**src/rtl/readreg_hold_stage.sv**
```systemverilog
// Register-read stage with a one-entry output slot that keeps snooping feedback
// channels while issue stalls, so operands missing at capture can be filled in place.
module readreg_hold_stage #(
    parameter int LANES     = 2,
    parameter int FB_NUM    = 4,
    parameter int PHY_ID_W  = 6,
    parameter int DATA_W    = 32,
    parameter int PAYLOAD_W = 128,
    parameter int CNT_W     = 32
) (
    input  logic                          clk,
    input  logic                          rst,
    input  logic                          in_valid,
    output logic                          in_ready,
    input  logic [LANES-1:0]              in_lane_enable,
    input  logic [LANES*2*PHY_ID_W-1:0]   in_rs_phy,
    input  logic [LANES*2-1:0]            in_need_map,
    input  logic [LANES*2*DATA_W-1:0]     in_alt_value,
    input  logic [LANES*PAYLOAD_W-1:0]    in_payload,
    output logic [LANES*2*PHY_ID_W-1:0]   phyf_id,
    input  logic [LANES*2*DATA_W-1:0]     phyf_data,
    input  logic [LANES*2-1:0]            phyf_data_valid,
    input  logic [FB_NUM-1:0]             fb_enable,
    input  logic [FB_NUM*PHY_ID_W-1:0]    fb_phy_id,
    input  logic [FB_NUM*DATA_W-1:0]      fb_value,
    input  logic                          flush,
    output logic                          out_valid,
    input  logic                          out_ready,
    output logic [LANES-1:0]              out_lane_enable,
    output logic [LANES*PAYLOAD_W-1:0]    out_payload,
    output logic [LANES*2*DATA_W-1:0]     out_src_value,
    output logic [LANES*2-1:0]            out_src_loaded,
    output logic [CNT_W-1:0]              stall_cycles
);
    localparam int SRCS = LANES * 2;

    logic                        in_fire;
    logic                        hold;
    logic [SRCS*PHY_ID_W-1:0]    held_rs;
    logic [SRCS*DATA_W-1:0]      cap_value;
    logic [SRCS-1:0]             cap_loaded;
    logic [SRCS*DATA_W-1:0]      snoop_value;
    logic [SRCS-1:0]             snoop_hit;

    assign in_ready = !flush && (!out_valid || out_ready);
    assign in_fire  = in_valid && in_ready;
    assign hold     = out_valid && !out_ready && !flush;
    assign phyf_id  = in_rs_phy;

    // Feedback loops run high-to-low so the lowest-index matching channel wins.
    always_comb begin
        cap_value  = '0;
        cap_loaded = '0;
        for (int s = 0; s < SRCS; s++) begin
            if (!in_lane_enable[s/2] || !in_need_map[s]) begin
                cap_value[s*DATA_W +: DATA_W] = in_alt_value[s*DATA_W +: DATA_W];
                cap_loaded[s] = 1'b1;
            end else if (phyf_data_valid[s]) begin
                cap_value[s*DATA_W +: DATA_W] = phyf_data[s*DATA_W +: DATA_W];
                cap_loaded[s] = 1'b1;
            end else begin
                for (int c = FB_NUM - 1; c >= 0; c--) begin
                    if (fb_enable[c] &&
                        fb_phy_id[c*PHY_ID_W +: PHY_ID_W] == in_rs_phy[s*PHY_ID_W +: PHY_ID_W]) begin
                        cap_value[s*DATA_W +: DATA_W] = fb_value[c*DATA_W +: DATA_W];
                        cap_loaded[s] = 1'b1;
                    end
                end
            end
        end
    end

    always_comb begin
        snoop_value = '0;
        snoop_hit   = '0;
        for (int s = 0; s < SRCS; s++) begin
            for (int c = FB_NUM - 1; c >= 0; c--) begin
                if (fb_enable[c] &&
                    fb_phy_id[c*PHY_ID_W +: PHY_ID_W] == held_rs[s*PHY_ID_W +: PHY_ID_W]) begin
                    snoop_value[s*DATA_W +: DATA_W] = fb_value[c*DATA_W +: DATA_W];
                    snoop_hit[s] = 1'b1;
                end
            end
        end
    end

    always_ff @(posedge clk or posedge rst) begin
        if (rst) begin
            out_valid       <= 1'b0;
            out_lane_enable <= '0;
            out_payload     <= '0;
            out_src_value   <= '0;
            out_src_loaded  <= '0;
            held_rs         <= '0;
        end else if (flush) begin
            out_valid       <= 1'b0;
            out_lane_enable <= '0;
        end else if (in_fire) begin
            out_valid       <= 1'b1;
            out_lane_enable <= in_lane_enable;
            out_payload     <= in_payload;
            out_src_value   <= cap_value;
            out_src_loaded  <= cap_loaded;
            held_rs         <= in_rs_phy;
        end else if (out_valid && out_ready) begin
            out_valid <= 1'b0;
        end else if (hold) begin
            for (int s = 0; s < SRCS; s++) begin
                if (out_lane_enable[s/2] && !out_src_loaded[s] && snoop_hit[s]) begin
                    out_src_value[s*DATA_W +: DATA_W] <= snoop_value[s*DATA_W +: DATA_W];
                    out_src_loaded[s] <= 1'b1;
                end
            end
        end
    end

    always_ff @(posedge clk or posedge rst) begin
        if (rst) begin
            stall_cycles <= '0;
        end else if (hold && stall_cycles != {CNT_W{1'b1}}) begin
            stall_cycles <= stall_cycles + {{(CNT_W-1){1'b0}}, 1'b1};
        end
    end

endmodule
```
**config.mk**
```make
export PLATFORM = ihp-sg13g2
export DESIGN_NAME = readreg_hold_stage
export DESIGN_NICKNAME = d
export VERILOG_FILES = /design/src/rtl/readreg_hold_stage.sv
export SDC_FILE = /design/constraint.sdc
export NUM_CORES = 2
export LEC_CHECK = 0
export BUFFER_PORTS_ARGS = -buffer_cell sg13g2_buf_2
export CAP_MARGIN = 0
export CORE_MARGIN = 20
export CORE_UTILIZATION = 41
export DETAILED_ROUTE_END_ITERATION = 10
export PLACE_DENSITY = 0.66
export SLEW_MARGIN = 20
export SYNTH_ARGS = -nofsm -noshare
export SYNTH_HDL_FRONTEND = slang
export SYNTH_SLANG_ARGS = --single-unit
```
**constraint.sdc**
```tcl
create_clock -name clk -period 16 [get_ports clk]
set_input_delay 1.6 -clock clk [delete_from_list [all_inputs] [get_ports clk]]
set_output_delay 1.6 -clock clk [all_outputs]
set_load 0.1 [all_outputs]
```
==> reports/metrics.cfg <==
[route]
first_pass_iters=5
ant_nets=0
drt_iter0_drc=3088
vias_per_cell=6.97
vias=33596
wire_per_inst_microns=47.9
drc=0
routed_wl_microns=231000

[synthesis]
synth_top_cell_area_share_pct=37.9
synth-seq-area-share_pct=37.9
synth_area_leaders=dfrbpq_1 (38%), mux2_1 (8.9%), a221oi_1 (7.6%)
synth_area_leader_cell=dfrbpq_1
synth-seq-cells=447
ys_types=35
synth.cell_area_sq_um=57700
syn_nets=4431
synth_warnings=1
syn_avg_cell_area_sq_um=15.5
syn_inst=3724

[global_route]
antenna_found_initial=9
grt_pass1_vias=32908
grt.overflow.total=0
grtUsageTotal_pct=16.5
grt_max_degree=9
grt_pass1_wl_microns=308000

[place]
pre_cts_ws_ps=11870
hpwlAfterDp_microns=201000
place.gp.congestion=0.676
portBuffers=1154

[critical_path]
worstPathArrival_ps=3970
endpoint_kind=register
path_class=in2reg
critPathRequiredTime_ps=16180
critPathMaxFanout=8
worstSetupStartpointType=primary input

[floorplanning]
dieHeight_microns=415
tapCellCount=0
start_util_pct=41.6
dieArea_sq_um=172000
ios=1155
rows=98
core-area_sq_um=139000
die_w_microns=415

[layout]
final_common_cell=buf_2
drive_gt1_share_pct=25.9
final_cell_mix=buf_2 (1,154), buf_1 (478), dfrbpq_1 (447)
final_nets=5527
fin_util_pct=49.4
syn_to_final_growth_pct=18.9

[sta]
max_clock_freq_ghz=0.264
fin_tns_setup_ps=0
fin_skew_ps=16.0
slew_viol_final=0
fin_ws_ps=12210
timing.hold.ws_ps=290
worst_pin_slew_ps=641
final.period_utilization_pct=23.7
drv_fanout=0
rsz0062_at_grt=no
relSlewSlack_pct=74.4
min_period_ps=3790
hold_viol_final=0
setup_viol_count_final=0

[clock_network]
cts_tree=done
cts.sinks=447
hold_buffers=0
htree_levels=3
clockRootBuffer=buf_16
cts_made_buffers=65
post_cts_resized=0
ctsLongestPathBuffers=3
path_clk_slew_ps=30
clock_latency_ps=300
cts_setup_buffers=0

[job]
cap_violations=0

[pwr]
powerDensity_nw_per_um2=57.1
p_leak_uw=4.78
finalPower_uw=3920
irDropWorstVdd_v=0.00215

[worst_hold_path]
holdCritPathClass=reg2reg

[status]
status=finished, final reports clean

-- cell type report --
class / instances / area, sq um
Fill cell: 8198 / 70200
Timing Repair Buffer: 1632 / 13900
Clock buffer: 65 / 2950
Inverter: 139 / 757
Multi-Input combinational cell: 2535 / 29100
Sequential cell: 447 / 21900
Antenna cell: 1 / 5.44
Clock inverter: 1 / 5.44
-- state kept, by name (all words and copies together), names as in the netlist --
signal           flops
out_lane_enable      2
out_src_loaded       4
stall_cycles        32
out_payload        256
out_valid            1
held_rs             24
out_src_value      128
-- power breakdown --
group	internal, uW	switching (uW)	total, uW
clock	591	349	943
combinational	287	903	1190
sequential	1710	81.8	1790
-- critical path: stages --
cell,delay (ps)
buf_2,70
inv_1,50
nor3_2,350
buf_1,260
buf_1,190
buf_1,220
buf_1,240
buf_1,240
buf_1,250
buf_1,270
mux2_1,220
-- metrics by stage --
stage,cell area (sq um),cells
finish,68600,4820
global route,68600,4819
floorplan,57700,3724
detailed placement,65700,4753
CTS,68600,4819
global placement,65700,4753
-- layer usage --
layer / share of wire, % / global-route usage [%] / routed length (microns)
Metal4: 6.9 / 1.60 / 15800
Metal5: 0.46 / 0.160 / 1070
Metal3: 49 / 29.3 / 113000
Metal2: 44 / 35.8 / 101000
-- kinds of logic (layout without fill, tap and decap cells) --
family                    count (synthesis)  after routing  share of synthesized area, %
and+or+nand+nor                        1027           1027                          16.5
AOI/OAI and AO/OA                      1003           1003                          19.4
buffers and inverters                   742           1837                          11.6
DFF                                     447            447                          37.9
muxes                                   282            282                          8.87
xor gates and xnor gates                223            223                          5.61
other                                     0              1                             0
-- synth_stat cells (all sizes together) --
cell,number
buf,603
dfrbpq,447
a21oi,334
a221oi,303
nand2,289
mux2,282
o21ai,217
nand3,203
inv,139
xnor2,125
a21o,100
xor2,98
and2,93
and3,72
nand4,69
nor3,67
nor2,65
a22oi,49
nand2b,45
nor4,37
or3,29
or2,24
nor2b,17
and4,7
nand3b,6
or4,4
-- worst paths after layout --
| path | start | end | slack [ps] | depth (start not counted) |
|---|---|---|---|---|
| worst max-delay path | in_valid | out_payload[125] | 12210 | 11 |
| worst min-delay path | stall_cycles[5] | stall_cycles[5] | 290 | 1 |
| worst max register to register | out_valid | out_payload[125] | 13350 | 10 |
| worst min register to register | stall_cycles[5] | stall_cycles[5] | 290 | 1 |
| max in group asynchronous | rst | out_src_value[48] | 12850 | 8 |
| min in group asynchronous | rst | out_payload[46] | 1610 | 2 |
(Power assumes the default switching activity.)
